### src/rtl/dcsk_pkg.sv
// ---------------------------------------------------------------------------
// dcsk_pkg
// Shared definitions for the DCSK modulator and its matching demodulator:
// FSM state encoding, spread-factor decode, chaos LFSR seed/taps and the
// default frame geometry.
// ---------------------------------------------------------------------------
package dcsk_pkg;

    localparam int          DATA_W        = 32;
    localparam int          MAX_SF        = 16;
    localparam logic [15:0] LFSR_SEED_DEF = 16'hACE1;

    // Fibonacci taps for x^16+x^14+x^13+x^11+1 in right-shift form:
    // feedback = s[0]^s[2]^s[3]^s[5], fed into bit 15.
    localparam logic [15:0] LFSR_TAPS     = 16'h002D;

    typedef enum logic [1:0] {
        IDLE = 2'd0,
        REF  = 2'd1,
        INFO = 2'd2
    } state_t;

    // Spread_Factor_Sel encoding shared with the receiver.
    function automatic logic [4:0] sf_from_sel(input logic [1:0] sel);
        logic [4:0] sf;
        case (sel)
            2'd0:    sf = 5'd2;
            2'd1:    sf = 5'd4;
            2'd2:    sf = 5'd8;
            default: sf = 5'd16;
        endcase
        return sf;
    endfunction

    function automatic logic [15:0] lfsr_next(input logic [15:0] s);
        return {^(s & LFSR_TAPS), s[15:1]};
    endfunction

endpackage

### src/rtl/dcsk_modulator_if.sv
// ---------------------------------------------------------------------------
// dcsk_modulator_if
// Word-in / chip-out bus of the DCSK modulator.
//   In_Data, In_Valid, In_Ready, Spread_Factor_Sel : word handshake
//   Out_Mod_Data, Out_Valid, Frame_Done            : chip stream
//   Seed_Load, Seed (only with DCSK_MOD_SEED_LOAD_EN) : LFSR reseed
// slave  = modulator side, master = word source / chip sink.
// ---------------------------------------------------------------------------
interface dcsk_modulator_if #(
    parameter int DATA_W = dcsk_pkg::DATA_W
);
    logic [DATA_W-1:0] In_Data;
    logic              In_Valid;
    logic              In_Ready;
    logic [1:0]        Spread_Factor_Sel;
    logic              Out_Mod_Data;
    logic              Out_Valid;
    logic              Frame_Done;
`ifdef DCSK_MOD_SEED_LOAD_EN
    logic              Seed_Load;
    logic [15:0]       Seed;

    modport slave (
        input  In_Data, In_Valid, Spread_Factor_Sel, Seed_Load, Seed,
        output In_Ready, Out_Mod_Data, Out_Valid, Frame_Done
    );
    modport master (
        output In_Data, In_Valid, Spread_Factor_Sel, Seed_Load, Seed,
        input  In_Ready, Out_Mod_Data, Out_Valid, Frame_Done
    );
`else
    modport slave (
        input  In_Data, In_Valid, Spread_Factor_Sel,
        output In_Ready, Out_Mod_Data, Out_Valid, Frame_Done
    );
    modport master (
        output In_Data, In_Valid, Spread_Factor_Sel,
        input  In_Ready, Out_Mod_Data, Out_Valid, Frame_Done
    );
`endif
endinterface

### src/rtl/dcsk_chaos_lfsr.sv
// ---------------------------------------------------------------------------
// dcsk_chaos_lfsr
// 16-bit Fibonacci LFSR used as the chaotic reference source.
//   Clk, Rst  : clock, synchronous active-high reset (loads SEED)
//   En        : advance one step
//   Load      : load Load_Val (wins over En)
//   Chip      : current output chip, lfsr[0]
// ---------------------------------------------------------------------------
module dcsk_chaos_lfsr #(
    parameter logic [15:0] SEED = dcsk_pkg::LFSR_SEED_DEF
) (
    input  logic        Clk,
    input  logic        Rst,
    input  logic        En,
    input  logic        Load,
    input  logic [15:0] Load_Val,
    output logic        Chip
);
    import dcsk_pkg::*;

    logic [15:0] lfsr;

    always_ff @(posedge Clk) begin
        if (Rst)       lfsr <= SEED;
        else if (Load) lfsr <= Load_Val;
        else if (En)   lfsr <= lfsr_next(lfsr);
    end

    assign Chip = lfsr[0];

endmodule

### src/rtl/dcsk_modulator.sv
// ---------------------------------------------------------------------------
// dcsk_modulator
// DCSK transmitter. Each information bit (LSB first) becomes a reference
// slot of SF chaotic chips followed by an information slot that repeats the
// reference (bit=1) or inverts it (bit=0). 64*SF chips per word.
//   Clk, Rst : clock, synchronous active-high reset
//   bus      : dcsk_modulator_if.slave (handshake, sel, chip stream)
// Optional build macro: DCSK_MOD_SEED_LOAD_EN adds Seed_Load/Seed to reload
// the chaos LFSR while idle.
// ---------------------------------------------------------------------------
module dcsk_modulator #(
    parameter int          DATA_W    = dcsk_pkg::DATA_W,
    parameter int          MAX_SF    = dcsk_pkg::MAX_SF,
    parameter logic [15:0] LFSR_SEED = dcsk_pkg::LFSR_SEED_DEF
) (
    input logic           Clk,
    input logic           Rst,
    dcsk_modulator_if.slave bus
);
    import dcsk_pkg::*;

    localparam int CNT_W = $clog2(MAX_SF) + 1;
    localparam int IDX_W = $clog2(MAX_SF);
    localparam int BIT_W = $clog2(DATA_W);

    state_t            state;
    logic [DATA_W-1:0] word;
    logic [CNT_W-1:0]  sf;
    logic [CNT_W-1:0]  cnt;
    logic [BIT_W-1:0]  bit_idx;
    logic [MAX_SF-1:0] dly;
    logic              out_data;
    logic              out_valid;
    logic              frame_done;

    logic              chip_lfsr;
    logic              lfsr_en;
    logic              seed_req;
    logic [15:0]       load_val;
    logic              slot_end;
    logic              last_bit;
    logic              word_end;
    logic              accept;
    logic [CNT_W-1:0]  info_k;
    logic [IDX_W-1:0]  dly_idx;
    logic              info_chip;

    // cnt indexes the chip currently on the output register.
    assign slot_end = (cnt == sf - CNT_W'(1));
    assign last_bit = (bit_idx == BIT_W'(DATA_W - 1));
    assign word_end = (state == INFO) && slot_end && last_bit;

`ifdef DCSK_MOD_SEED_LOAD_EN
    assign seed_req = (state == IDLE) && bus.Seed_Load;
    assign load_val = (bus.Seed == 16'h0000) ? LFSR_SEED : bus.Seed;
`else
    assign seed_req = 1'b0;
    assign load_val = LFSR_SEED;
`endif

    // Ready during the last chip of a word lets the next word start on the
    // very next edge, keeping the chip stream gapless.
    assign bus.In_Ready = ((state == IDLE) && !seed_req) || word_end;
    assign accept       = bus.In_Valid && bus.In_Ready;

    // Advance whenever the chip registered on this edge is a REF chip.
    assign lfsr_en = accept
                   || ((state == REF) && !slot_end)
                   || ((state == INFO) && slot_end && !last_bit);

    // INFO chip k reuses reference chip k, which sits at dly[SF-1-k] once
    // all SF reference chips have been shifted in.
    assign info_k    = (state == REF) ? '0 : cnt + CNT_W'(1);
    assign dly_idx   = IDX_W'(sf - CNT_W'(1) - info_k);
    assign info_chip = ~(dly[dly_idx] ^ word[bit_idx]);

    dcsk_chaos_lfsr #(
        .SEED (LFSR_SEED)
    ) u_lfsr (
        .Clk      (Clk),
        .Rst      (Rst),
        .En       (lfsr_en),
        .Load     (seed_req),
        .Load_Val (load_val),
        .Chip     (chip_lfsr)
    );

    always_ff @(posedge Clk) begin
        if (Rst) begin
            state      <= IDLE;
            word       <= '0;
            sf         <= CNT_W'(2);
            cnt        <= '0;
            bit_idx    <= '0;
            dly        <= '0;
            out_data   <= 1'b0;
            out_valid  <= 1'b0;
            frame_done <= 1'b0;
        end else begin
            frame_done <= 1'b0;
            if (lfsr_en) dly <= {dly[MAX_SF-2:0], chip_lfsr};

            if (accept) begin
                // Only possible in IDLE or on the final chip of a word.
                state     <= REF;
                word      <= bus.In_Data;
                sf        <= CNT_W'(sf_from_sel(bus.Spread_Factor_Sel));
                cnt       <= '0;
                bit_idx   <= '0;
                out_data  <= chip_lfsr;
                out_valid <= 1'b1;
            end else begin
                case (state)
                    IDLE: begin
                        out_data  <= 1'b0;
                        out_valid <= 1'b0;
                    end
                    REF: begin
                        if (slot_end) begin
                            state    <= INFO;
                            cnt      <= '0;
                            out_data <= info_chip;
                        end else begin
                            cnt      <= cnt + CNT_W'(1);
                            out_data <= chip_lfsr;
                        end
                    end
                    INFO: begin
                        if (!slot_end) begin
                            cnt        <= cnt + CNT_W'(1);
                            out_data   <= info_chip;
                            frame_done <= last_bit && (cnt + CNT_W'(1) == sf - CNT_W'(1));
                        end else if (!last_bit) begin
                            state    <= REF;
                            cnt      <= '0;
                            bit_idx  <= bit_idx + BIT_W'(1);
                            out_data <= chip_lfsr;
                        end else begin
                            state     <= IDLE;
                            cnt       <= '0;
                            bit_idx   <= '0;
                            out_data  <= 1'b0;
                            out_valid <= 1'b0;
                        end
                    end
                    default: begin
                        state     <= IDLE;
                        out_valid <= 1'b0;
                        out_data  <= 1'b0;
                    end
                endcase
            end
        end
    end

    assign bus.Out_Mod_Data = out_data;
    assign bus.Out_Valid    = out_valid;
    assign bus.Frame_Done   = frame_done;

endmodule

### src/flat_wrapper.sv
// flat-port wrapper written by rule: the top's interface ports become plain ports
module dcsk_modulator_flat import dcsk_pkg::*;
#(
    parameter int          DATA_W    = dcsk_pkg::DATA_W,
    parameter int          MAX_SF    = dcsk_pkg::MAX_SF,
    parameter logic [15:0] LFSR_SEED = dcsk_pkg::LFSR_SEED_DEF
)
  (Clk, Rst, bus_In_Data, bus_In_Valid, bus_Spread_Factor_Sel, bus_In_Ready, bus_Out_Mod_Data, bus_Out_Valid, bus_Frame_Done);
  dcsk_modulator_if #(.DATA_W(DATA_W)) bus_i ();
  input logic Clk;
  input logic Rst;
  input wire logic [$bits(bus_i.In_Data)-1:0] bus_In_Data;
  input wire logic [$bits(bus_i.In_Valid)-1:0] bus_In_Valid;
  input wire logic [$bits(bus_i.Spread_Factor_Sel)-1:0] bus_Spread_Factor_Sel;
  output wire logic [$bits(bus_i.In_Ready)-1:0] bus_In_Ready;
  output wire logic [$bits(bus_i.Out_Mod_Data)-1:0] bus_Out_Mod_Data;
  output wire logic [$bits(bus_i.Out_Valid)-1:0] bus_Out_Valid;
  output wire logic [$bits(bus_i.Frame_Done)-1:0] bus_Frame_Done;
  assign bus_i.In_Data = bus_In_Data;
  assign bus_i.In_Valid = bus_In_Valid;
  assign bus_i.Spread_Factor_Sel = bus_Spread_Factor_Sel;
  assign bus_In_Ready = bus_i.In_Ready;
  assign bus_Out_Mod_Data = bus_i.Out_Mod_Data;
  assign bus_Out_Valid = bus_i.Out_Valid;
  assign bus_Frame_Done = bus_i.Frame_Done;
  dcsk_modulator #(.DATA_W(DATA_W), .MAX_SF(MAX_SF), .LFSR_SEED(LFSR_SEED)) u_core (.Clk(Clk), .Rst(Rst), .bus(bus_i));
endmodule
### config.mk
export PLATFORM = asap7
export DESIGN_NAME = dcsk_modulator_flat
export DESIGN_NICKNAME = d
export VERILOG_FILES = /design/src/rtl/dcsk_pkg.sv /design/src/rtl/dcsk_modulator_if.sv /design/src/rtl/dcsk_chaos_lfsr.sv /design/src/rtl/dcsk_modulator.sv /design/src/flat_wrapper.sv
export SDC_FILE = /design/constraint.sdc
export NUM_CORES = 1
export LEC_CHECK = 0
export ABC_AREA = 1
export BUFFER_PORTS_ARGS = -buffer_cell BUFx2_ASAP7_75t_R
export CAP_MARGIN = 20
export CELL_PAD_IN_SITES_DETAIL_PLACEMENT = 0
export CELL_PAD_IN_SITES_GLOBAL_PLACEMENT = 1
export CORE_MARGIN = 0.75
export CORE_UTILIZATION = 30
export CORNER = TC
export DETAILED_ROUTE_END_ITERATION = 8
export PLACE_DENSITY = 0.61
export SLEW_MARGIN = 20
export SYNTH_ARGS = -nofsm -noshare
export SYNTH_HDL_FRONTEND = slang
export SYNTH_SLANG_ARGS = --single-unit
export TNS_END_PERCENT = 5
### constraint.sdc
# times in ps, capacitances in fF
create_clock -name Clk -period 330 [get_ports Clk]
set_input_delay 33 -clock Clk [delete_from_list [all_inputs] [get_ports Clk]]
set_output_delay 33 -clock Clk [all_outputs]
set_load 5 [all_outputs]
### After elaboration in Yosys (flattened, before gate mapping)

Index checks and enable logic that the tools add are counted.

* equality and inequality tests: 14
* bitwise operators: 4
* add/sub/neg operators: 4
* multiplexer cells: 22
* $lt $le $gt $ge: 2
* reduce and logical (&&, ||, !) cells: 21

Operator list (count)
* parity 16 bit: 1
* case mux 5 bit (3 select lines): 1
* 2-to-1 mux 1 bit: 11
* adder 5 x 1 -> 5 bit (second input constant): 2
* equality test 5 bit: 2
* 2-to-1 mux 5 bit: 2
* != test 3 x 1 -> 1 bit (second input constant): 3
* AND reduction 3 bit: 3
* != test 2 x 1 -> 1 bit (second input constant): 4
* logical AND 1 bit: 6
* < comparator 5 x 6 -> 1 bit (second input constant): 1
* case mux 2 bit (3 select lines): 1
* binary-select mux 1 bit (select 5 bit): 1
* equality test 5 bit (second input constant): 1
* < comparator 4 x 5 -> 1 bit (second input constant): 1
* subtractor 5 x 1 -> 5 bit (second input constant): 1
* binary-select mux 1 bit (select 4 bit): 1
* equality test 2 x 1 -> 1 bit (second input constant): 2
* equality test 2 bit (second input constant): 2
* zero test 2 bit: 2
* 2-to-1 mux 2 bit: 2
* 2-to-1 mux 4 bit: 1
* case mux 1 bit (2 select lines): 2
* OR reduction 2 bit: 2
* other kinds (7): 12

* logic and storage cells: 78
* flip-flop bits (word level): 84
* bits of input ports: 37
* output and inout bits: 4

### Logic depth before layout (Yosys ltp)

Gate-level depths: netlist of run 1.

* word-level depth: 10
* gate-level depth with buffers: 13
* mapped depth without buffers: 13

### Hierarchy

Synthesis of run 1 repeated with hierarchy kept, for this count alone.

* cells, all modules: 592
* area total of the unflattened synthesis: 72.871 sq um

By module, submodules not included
* dcsk_modulator: area an instance 59.865 sq um, times used 1, cells an instance 496, seq. area each 19.537 sq um
* dcsk_chaos_lfsr: area an instance 13.005 sq um, times used 1, cells an instance 96, seq. area each 4.666 sq um

### Least setup slack after synthesis of run 1

OpenSTA, ideal clock, no wires.

* kind: register to register
* start point: register u_core.sf[1]
* end point: register u_core.dly[12]
* required time: 309.4 ps
* data arrival time: 366.6 ps
* stages on the path, launching flop included: 13
* period minus slack after synthesis: 387.3 ps
* setup slack: -57.3 ps
* buffers on the path: 2
* library setup time: 20.6 ps
* cell sequence: DFFHQNx1 -> BUFx6f -> NAND2x1 -> XOR2x2 -> XOR2x1 -> AND3x4 -> NAND3x1 -> OAI21x1 -> NAND2x2 -> NAND2x2 -> BUFx4f -> NOR2x1 -> NOR2x1

* word-level cells in the longest chain between the ends: 8
* elaborated cells between the ends (all ways): 11
* those cells by class: add/sub (1); eq/ne (1); reduce/logical (9)

RTL lines
* start, declared: RTL line dcsk_modulator.sv:28 `logic [CNT_W-1:0] sf;`
* start signal, assigned: RTL line dcsk_modulator.sv:107 `sf <= CNT_W'(sf_from_sel(bus.Spread_Factor_Sel));`
* subtractor 5 x 1 -> 5 bit
* equality test 5 bit: RTL line dcsk_modulator.sv:49 `assign slot_end = (cnt == sf - CNT_W'(1));`
* logical AND 1 bit (2 in a row): RTL line dcsk_modulator.sv:51 `assign word_end = (state == INFO) && slot_end && last_bit;`
* logical OR 1 bit: RTL line dcsk_modulator.sv:63 `assign bus.In_Ready = ((state == IDLE) && !seed_req) || word_end;`
* named net bus_In_Ready: RTL line flat_wrapper.sv:15 `output wire logic [$bits(bus_i.In_Ready)-1:0] bus_In_Ready;`
* logical AND 1 bit: RTL line dcsk_modulator.sv:64 `assign accept = bus.In_Valid && bus.In_Ready;`
* logical OR 1 bit: RTL line dcsk_modulator.sv:68 `|| ((state == REF) && !slot_end)`
* logical OR 1 bit: RTL line dcsk_modulator.sv:69 `|| ((state == INFO) && slot_end && !last_bit);`
* end signal, assigned: RTL line dcsk_modulator.sv:101 `if (lfsr_en) dly <= {dly[MAX_SF-2:0], chip_lfsr};`
* end, declared: RTL line dcsk_modulator.sv:31 `logic [MAX_SF-1:0] dly;`

The timed path passes the listed nets, and every way through them passes these cells.
A chain may end at the register's enable or synchronous reset.

### Final worst setup path of run 1

* start point: register u_core.sf[1]
* end point: output port bus_In_Ready

* word-level cells in the longest chain between the ends: 5

RTL lines (RTL line)
* subtractor 5 x 1 -> 5 bit
* equality test 5 bit: dcsk_modulator.sv:49
* logical AND 1 bit (2 in a row): dcsk_modulator.sv:51
* logical OR 1 bit: dcsk_modulator.sv:63
* end, declared: flat_wrapper.sv:15

No other way between the ends.

==> impl_metrics.env, run 1 <==
export IMPL_synth_nets=602
export IMPL_cp_required_ps=297
export IMPL_die_y_um=17.0
export IMPL_place_gp_congestion=0.550
export IMPL_yosys_area_top_type="DFFHQNx1"
export IMPL_cts_tree="built"
export IMPL_route_vias_total=4807
export IMPL_run_status="finished with violations"
export IMPL_synth_avg_cell_area_um2=0.127
export IMPL_htree_levels=3
export IMPL_numPortBuffers=40
export IMPL_cp_end_kind="output pin"
export IMPL_grt_total_usage_pct=5.86
export IMPL_leakage_nw=73.9
export IMPL_fin_area_um2=88.1
export IMPL_synth_top_area_share_pct=33.6
export IMPL_die_width_um=17.0
export IMPL_finalSetupTns_ps=-1778
export IMPL_cts_path_max_buffers=2
export IMPL_io_pins=41
export IMPL_clk_latency_ps=65
export IMPL_wl_m2_um=558
export IMPL_period_share_pct=111
export IMPL_violations="negative setup slack"
export IMPL_instances_no_fill=810
export IMPL_top_layer_used="M5"
export IMPL_syn_instance_count=565
export IMPL_setup_viol=82
export IMPL_worstHoldPathType="input pin to register"
export IMPL_first_iter_violations=48
export IMPL_grt_pass1_wl_um=2210
export IMPL_clock_root_buffer="BUFx4"
export IMPL_num_rows=57
export IMPL_antenna_left=0
export IMPL_rsz0062_at_grt="true"
export IMPL_syn_area_um2=72.0
export IMPL_finalHoldViolCount=0
export IMPL_fin_crit_ps=366
export IMPL_clk_pin_slew_ps=25
export IMPL_yosys_warnings=1
export IMPL_cp_arrival_ps=333
export IMPL_detailed_place_area_um2=81.8
export IMPL_cts_buffers=9
export IMPL_ys_seq_area_share_pct=33.6
export IMPL_grt_pass1_vias=4841
export IMPL_tightest_slew_ps=123
export IMPL_worstSetupPathType="register to output pin"
export IMPL_placed_cells=747
export IMPL_clock_skew_ps=4.14
export IMPL_routed_wl_um=1280
export IMPL_final_nets=729
export IMPL_grt_ovfl_total=0
export IMPL_slew_headroom_pct=61.4
export IMPL_dr_wl_m4_um=64
export IMPL_fmax_mhz=2730
export IMPL_grt_max_degree=47
export IMPL_clock_sinks=83
export IMPL_m3RoutedLength_um=641
export IMPL_ys_ff_latch=83
export IMPL_ir_drop_mv=2.53
export IMPL_crit_fanout=4
export IMPL_die_area_um2=289
export IMPL_final_layout_size_suffix_gt1_share_pct=33.2
export IMPL_p_per_area_mw_per_mm2=9070
export IMPL_worst_slack_ps=-35.7
export IMPL_vias_per_cell=5.93
export IMPL_drv_slew=0
export IMPL_core_area_um2=238
export IMPL_critPathLaunchType="register"
export IMPL_dr_pass1_iters=3
export IMPL_netlist_top_cells_area="DFFHQNx1, AOI21x1, OAI21x1"
export IMPL_areaGrowthSynthToFinish_pct=22.4
export IMPL_synth_distinct_cells=28
export IMPL_n_antenna_cell=0
export IMPL_maxCapViolations=0
export IMPL_drcViolationCount=0
export IMPL_start_util_pct=30.3
export IMPL_dpl_hpwl_um=979
export IMPL_wire_per_inst_um=1.58
[power breakdown]
| group | total (mW) | internal (mW) | switching, mW |
|---|---|---|---|
| registers | 0.351 | 0.334 | 0.0173 |
| logic | 0.267 | 0.118 | 0.150 |
| clock network | 0.181 | 0.0772 | 0.104 |
[cell usage after synthesis (all sizes together)]
master	instances
OA21	32
XNOR2	2
OAI21	60
AND4	4
NAND3	10
AOI21	63
DFFHQN	83
AOI211	13
AND2	2
OAI22	9
XOR2	19
AND5	1
OR3	2
INV	74
NOR3	6
NOR2	75
NAND2	64
BUF	30
AND3	5
AO21	11
[layout by cell type, fill, tap and decap left out, types with 2 or more instances in the layout]
master / Yosys / routed
OR3x1: 2 / 2
BUFx8: 0 / 2
NAND2x1: 61 / 59
AND3x1: 4 / 4
AO21x1: 11 / 10
NOR3x1: 6 / 6
BUFx3: 9 / 45
NOR2x1: 75 / 72
OAI21x1: 60 / 60
XNOR2x2: 2 / 2
BUFx4: 3 / 9
OAI22x1: 9 / 9
INVx2: 1 / 5
BUFx12f: 0 / 2
INVx3: 0 / 2
NAND2x2: 3 / 5
DFFHQNx1: 83 / 83
NOR2x2: 0 / 3
AND4x1: 4 / 4
BUFx2: 14 / 80
NAND3x1: 10 / 9
BUFx6f: 3 / 15
BUFx4f: 1 / 2
BUFx10: 0 / 2
AOI21x1: 63 / 63
AOI211x1: 13 / 13
OA21x2: 32 / 32
INVx1: 73 / 69
AND2x2: 2 / 2
XOR2x2: 18 / 18
[path summary, 6_finish.rpt]
kind / start / endpoint / slack, ps / cells past startpoint
min: bus_In_Data[6] / u_core.word[6] / 5 / 3
min reg2reg: u_core.sf[4] / u_core.sf[4] / 53 / 1
max: u_core.sf[1] / bus_In_Ready / -36 / 8
max reg2reg: u_core.sf[1] / u_core.u_lfsr.lfsr[11] / -31 / 12
[cell families after synthesis]
kind of cell | share of synthesized area, %
buffers and inverters | 8.22
AO/OA/AOI/OAI | 30.8
XOR/XNOR | 4.70
AND/OR/NAND/NOR | 22.7
flip-flops | 33.6
[through the flow]
stage | hold slack (ps) | setup WS (ps) | util [%] | power, mW
after floorplan | 41.4 | -45.3 | - | 0.568
after global placement | 54.5 | -21.1 | 34.4 | 0.613
after detailed placement | 55.6 | -23.0 | 34.4 | 0.615
after CTS | 2.12 | -38.5 | 36.8 | 0.808
after global routing | 0.0953 | -52.1 | 37.1 | 0.832
final | 5.03 | -35.7 | 37.1 | 0.799
[layer usage]
metal  track usage, %  up-vias
M1                  -     2089
M2               13.5     2580
M3               11.9      113
M4               2.07       25
M5              0.945        0
M6                  0        0
M7                  0        -
[cell type report]
cell class | count | area (um^2)
repair buffers | 146 | 13.4
multi-input cells | 378 | 42.3
clock inverters | 3 | 0.248
well taps | 114 | 3.32
inverters | 74 | 3.31
fillers | 1155 | 150
clock buffers | 12 | 1.36
flip-flops and latches | 83 | 24.2
[flip-flops by register name, indices dropped and copies added (netlist names)]
signal and cells:
u_core.bit_idx 5, u_core.bus.Frame_Done 1, u_core.bus.Out_Mod_Data 1, u_core.bus.Out_Valid 1, u_core.cnt 5, u_core.dly 16, u_core.sf 4, u_core.state 2
u_core.u_lfsr.lfsr 16, u_core.word 32
[worst max-delay path, cell delays in order (launching register included)]
cell      delay (ps)
DFFHQNx1          73
NAND2x2           21
XOR2x2            33
XOR2x1            27
AND3x4            31
NAND3x2           17
OAI21x1           18
BUFx3             24
BUFx6f            19
[what timing repair did]
| item | in CTS | in global routing |
|---|---|---|
| pin swaps | 11 | 3 |
| endpoints found under the setup margin | 82 | 84 |
| hold buffers | 34 | 7 |
| setup buffers | 4 | 0 |
| hold endpoints to repair | 34 | 7 |
| cloned | 3 | 0 |
| gates resized for setup | 14 | 4 |
Note: power is estimated with default switching activity, not from simulation.
==> run 2, diff against run 1 <==
--- a/config.mk
+++ b/config.mk
@@ -14,7 +14,7 @@
 export CORE_UTILIZATION = 30
 export CORNER = TC
 export DETAILED_ROUTE_END_ITERATION = 8
-export PLACE_DENSITY = 0.61
+export PLACE_DENSITY = 0.56
 export SLEW_MARGIN = 20
 export SYNTH_ARGS = -nofsm -noshare
 export SYNTH_HDL_FRONTEND = slang
==> run 2 against run 1 <==
The run still ends with negative setup slack unresolved. Sequential share of layout area up 0.091 points. Fmax up 2.0%. Sequential cell count unchanged. Combinational power about the same. Wire length up 0.86%. Register-to-register slack better by 3 ps. Non-clock buffer count down 4. Largest power group unchanged.
==> impl_metrics.env, run 2 (synthesized netlist as in run 1, its figures left out) <==
export IMPL_run_status="finished with violations"
export IMPL_violations="negative setup slack"
export IMPL_htree_levels=3
export IMPL_first_iter_violations=64
export IMPL_grt_max_degree=47
export IMPL_slew_headroom_pct=50.2
export IMPL_hp_start="bus_In_Data[11]"
export IMPL_path_cells="NAND2x2 -> NOR2x1 -> XOR2x2 -> XNOR2x2 -> NAND3x2 -> OAI21x1 -> BUFx3 -> BUFx6f"
export IMPL_clock_root_buffer="BUFx4"
export IMPL_antenna_left=0
export IMPL_core_area_um2=238
export IMPL_period_share_pct=109
export IMPL_maxCapViolations=0
export IMPL_die_area_um2=289
export IMPL_tightest_slew_ps=159
export IMPL_crit_fanout=3
export IMPL_start_util_pct=30.3
export IMPL_num_rows=57
export IMPL_finalPower_mw=0.819
export IMPL_setup_viol=83
export IMPL_reg_top3="u_core.word x32, u_core.dly x16, u_core.u_lfsr.lfsr x16"
export IMPL_dpl_hpwl_um=973
export IMPL_route_vias_total=4768
export IMPL_cp_required_ps=297
export IMPL_grt_pass1_vias=4598
export IMPL_placed_cells=745
export IMPL_final_layout_size_suffix_gt1_share_pct=32.7
export IMPL_grt_pass1_wl_um=2120
export IMPL_ir_drop_mv=2.26
export IMPL_die_width_um=17.0
export IMPL_crit_buf_inv=2
export IMPL_leakage_nw=73.4
export IMPL_fin_crit_ps=358
export IMPL_routed_wl_um=1290
export IMPL_clk_pin_slew_ps=27
export IMPL_final_cell_mix="DFFHQNx1, BUFx2, NOR2x1"
export IMPL_io_pins=41
export IMPL_finalHoldViolCount=0
export IMPL_wire_per_inst_um=1.60
export IMPL_cts_buffers=9
export IMPL_cp_arrival_ps=326
export IMPL_cp_end_kind="output pin"
export IMPL_worstSetupPathType="register to output pin"
export IMPL_areaGrowthSynthToFinish_pct=22.0
export IMPL_rsz0062_at_grt="true"
export IMPL_clk_latency_ps=65
export IMPL_vias_per_cell=5.90
export IMPL_final_nets=726
export IMPL_clock_skew_ps=3.79
export IMPL_n_antenna_cell=0
export IMPL_r2r_start="u_core.sf[1]"
export IMPL_layout_cells_most_common="DFFHQNx1"
export IMPL_largest_reg_flops=32
export IMPL_fmax_mhz=2790
export IMPL_p_per_area_mw_per_mm2=9330
export IMPL_dr_pass1_iters=3
export IMPL_worstHoldPathType="input pin to register"
export IMPL_critPathLaunchType="register"
export IMPL_die_y_um=17.0
export IMPL_instances_no_fill=808
export IMPL_cts_tree="built"
export IMPL_place_gp_congestion=0.526
export IMPL_drcViolationCount=0
export IMPL_path_delay_family="XOR/XNOR gates"
export IMPL_grt_total_usage_pct=5.74
export IMPL_grt_ovfl_total=0
export IMPL_worst_slack_ps=-28.5
export IMPL_numPortBuffers=40
export IMPL_slowest_stage="DFFHQNx1"
export IMPL_critPathLaunch="u_core.sf[2]"
export IMPL_clock_sinks=83
export IMPL_regMostFlops="u_core.word"
export IMPL_post_place_ws_ps=-22.8
export IMPL_max_stage_delay_ps=69
export IMPL_cts_path_max_buffers=2
export IMPL_drv_slew=0
-- run 2: cell types whose count changed in the layout (fill, tap and decap cells not counted), sizes merged --
cell | before | now
BUF | 158 | 154
INV | 77 | 78
NAND2 | 64 | 65
-- run 2: layer usage --
metal  GRT usage, %  up-vias  wire length, um
M1                -     2085                -
M2             13.5     2548              570
M3             11.6      104              651
M4             1.46       31               46
M5             1.37        0               26
M6                0        0                0
M7                0        -                0
-- run 2: path summary, 6_finish.rpt --
kind	to	slack, ps	cells after the start
max	bus_In_Ready	-28	8
min	u_core.word[11]	4	4
max reg2reg	u_core.word[22]	-28	12
min reg2reg	u_core.sf[4]	53	1
-- run 2: layout make-up --
cell class / instances / area [um^2]
Sequential cell: 83 / 24.2
Tap cell: 114 / 3.32
Clock buffer: 12 / 1.55
Clock inverter: 4 / 0.365
Fill cell: 1146 / 150
Multi-Input combinational cell: 379 / 42.4
Timing Repair Buffer: 142 / 12.6
Inverter: 74 / 3.30
-- run 2: metrics by stage --
| step | cell area [um^2] | util, % | setup TNS, ps | hold WS (ps) |
|---|---|---|---|---|
| final | 87.8 | 36.9 | -1845 | 4.30 |
| after detailed placement | 82.0 | 34.5 | -1316 | 55.1 |
| after floorplan | 72.3 | - | -2802 | 41.4 |
| after global placement | 82.0 | 34.5 | -1229 | 55.2 |
| after CTS | 87.0 | 36.6 | -1756 | 0.714 |
| after global routing | 87.8 | 36.9 | -3110 | 0.0106 |
-- run 2: worst min-delay path: stages --
cell      delay (ps)
BUFx2             15
BUFx2             18
NOR2x1            11
AOI211x1          10
-- run 2: report_power, final --
group	total [mW]	internal, mW	leakage (nW)	switching, mW
clock network	0.204	0.0942	2.43	0.110
logic	0.264	0.115	52.3	0.149
registers	0.351	0.334	18.7	0.0169
total	0.819	0.543	73.4	0.276
-- run 2: timing repair --
item                       4_1_cts  5_1_grt
pin swaps                        5        9
setup buffers                    4        0
gates cloned                     0        1
resized for setup                8        2
hold buffers                    34        8
setup endpoints to repair       82       83
hold endpoints to repair        34        8
==> run 3, diff against run 2 <==
--- a/config.mk
+++ b/config.mk
@@ -6,15 +6,16 @@
 export NUM_CORES = 1
 export LEC_CHECK = 0
 export ABC_AREA = 1
-export BUFFER_PORTS_ARGS = -buffer_cell BUFx2_ASAP7_75t_R
 export CAP_MARGIN = 20
 export CELL_PAD_IN_SITES_DETAIL_PLACEMENT = 0
 export CELL_PAD_IN_SITES_GLOBAL_PLACEMENT = 1
+export CORE_ASPECT_RATIO = 0.7
 export CORE_MARGIN = 0.75
 export CORE_UTILIZATION = 30
 export CORNER = TC
 export DETAILED_ROUTE_END_ITERATION = 8
-export PLACE_DENSITY = 0.56
+export DONT_BUFFER_PORTS = 1
+export PLACE_DENSITY = 0.54
 export SLEW_MARGIN = 20
 export SYNTH_ARGS = -nofsm -noshare
 export SYNTH_HDL_FRONTEND = slang
==> run 3 against run 2 <==
The flow still finishes with violations (negative setup slack). Critical path depth is 3 higher. Wire length increased by 13%. Power rose by 4.1%. Clock-buffer cell count is 1 higher. Cell count is 1.2% higher. Via count is 6.0% higher. Largest power group unchanged.
==> impl_metrics.env, run 3 (synthesized netlist as in run 1, its figures left out) <==
export IMPL_vias_per_cell=6.18
export IMPL_die_area_um2=289
export IMPL_final_cell_mix="BUFx2, DFFHQNx1, INVx1"
export IMPL_routed_wl_um=1460
export IMPL_antenna_left=0
export IMPL_clk_pin_slew_ps=27
export IMPL_worstSetupPathType="register to register"
export IMPL_dpl_hpwl_um=1030
export IMPL_areaGrowthSynthToFinish_pct=26.1
export IMPL_setup_viol=79
export IMPL_grt_total_usage_pct=6.43
export IMPL_route_vias_total=5053
export IMPL_hold_ws_ps=4.34
export IMPL_fin_util_pct=38.7
export IMPL_critPathLaunchType="register"
export IMPL_grt_ovfl_total=0
export IMPL_die_y_um=14.5
export IMPL_n_antenna_cell=0
export IMPL_drv_slew=0
export IMPL_dr_wl_m4_um=72
export IMPL_finalHoldViolCount=0
export IMPL_grt_pass1_wl_um=2370
export IMPL_io_pins=41
export IMPL_slew_headroom_pct=60.0
export IMPL_leakage_nw=78.3
export IMPL_grt_pass1_vias=4779
export IMPL_m3RoutedLength_um=617
export IMPL_core_area_um2=234
export IMPL_largest_reg_flops=32
export IMPL_start_util_pct=30.7
export IMPL_regMostFlops="u_core.word"
export IMPL_clk_latency_ps=67
export IMPL_rsz0062_at_grt="true"
export IMPL_ir_drop_mv=2.52
export IMPL_post_place_ws_ps=-34.2
export IMPL_place_gp_congestion=0.533
export IMPL_tightest_slew_ps=128
export IMPL_clock_root_buffer="BUFx4"
export IMPL_cts_buffers=9
export IMPL_num_rows=47
export IMPL_wire_per_inst_um=1.78
export IMPL_p_per_area_mw_per_mm2=9400
export IMPL_fin_crit_ps=366
export IMPL_cts_path_max_buffers=2
export IMPL_worst_slack_ps=-35.8
export IMPL_top_layer_used="M5"
export IMPL_die_width_um=20.0
export IMPL_crit_fanout=9
export IMPL_fin_area_um2=90.8
export IMPL_clock_skew_ps=4.48
export IMPL_grt_max_degree=48
export IMPL_period_share_pct=111
export IMPL_maxCapViolations=0
export IMPL_violations="negative setup slack"
export IMPL_wl_m2_um=730
export IMPL_run_status="finished with violations"
export IMPL_final_layout_size_suffix_gt1_share_pct=36.0
export IMPL_detailed_place_area_um2=78.1
export IMPL_first_iter_violations=94
export IMPL_clock_sinks=83
export IMPL_final_nets=756
export IMPL_dr_pass1_iters=2
export IMPL_cts_tree="built"
export IMPL_cp_required_ps=384
export IMPL_fmax_mhz=2730
export IMPL_drcViolationCount=0
export IMPL_cp_end_kind="register"
export IMPL_cp_arrival_ps=420
export IMPL_htree_levels=3
export IMPL_numPortBuffers=0
export IMPL_worstHoldPathType="input pin to register"
export IMPL_reg_top3="u_core.word x32, u_core.dly x16, u_core.u_lfsr.lfsr x16"
export IMPL_layout_cells_most_common="BUFx2"
run 3: critical path, stage by stage, from the launching register on:
cell and delay [ps]:
DFFHQNx1 73, NAND2x2 22, NOR2x1 14, XOR2x2 37, XNOR2x2 43, NAND3x2 16, OAI21x1 22, NAND2x2 31
BUFx6f 26, BUFx6f 17, BUFx16f 19, AND4x1 28
run 3: timing repair:
| action | in CTS | in global routing |
|---|---|---|
| hold buffers | 98 | 4 |
| setup endpoints to repair | 82 | 83 |
| pin swaps | 13 | 10 |
| hold endpoints to repair | 49 | 4 |
| setup buffers | 7 | 4 |
| cloned | 3 | 2 |
run 3: metrics by stage:
stage	cells	setup TNS, ps	total power, mW
after floorplan	565	-2802	0.568
after global placement	685	-1830	0.599
after detailed placement	685	-2053	0.601
after CTS	809	-2203	0.853
after global routing	818	-2963	0.884
final	818	-2175	0.853
run 3: routing by layer:
metal,up-vias,track usage [%]
M5,0,1.74
M7,-,0
M1,2143,-
M3,125,11.0
M6,0,0
M2,2755,16.7
M4,30,2.04
run 3: area by class of cell:
type	count	area (um^2)
Fill cell	1086	144
Tap cell	94	2.74
Sequential cell	83	24.2
Clock inverter	3	0.292
Clock buffer	13	1.79
Timing Repair Buffer	173	15.9
Multi-Input combinational cell	378	42.5
Inverter	74	3.30
run 3: worst paths after layout:
kind                                           to  slack (ps)  cells after the start            start
worst max-delay path            u_core.bit_idx[1]         -36                     11     u_core.sf[1]
worst min-delay path              u_core.word[11]           4                      4  bus_In_Data[11]
worst max register to register  u_core.bit_idx[1]         -36                     11     u_core.sf[1]
worst min register to register       u_core.sf[4]          55                      1     u_core.sf[4]
run 3: where the power goes:
part / internal, mW / switching [mW] / total, mW
Sequential: 0.334 / 0.0171 / 0.351
Clock: 0.108 / 0.112 / 0.221
Combinational: 0.127 / 0.154 / 0.281
Total: 0.569 / 0.284 / 0.853
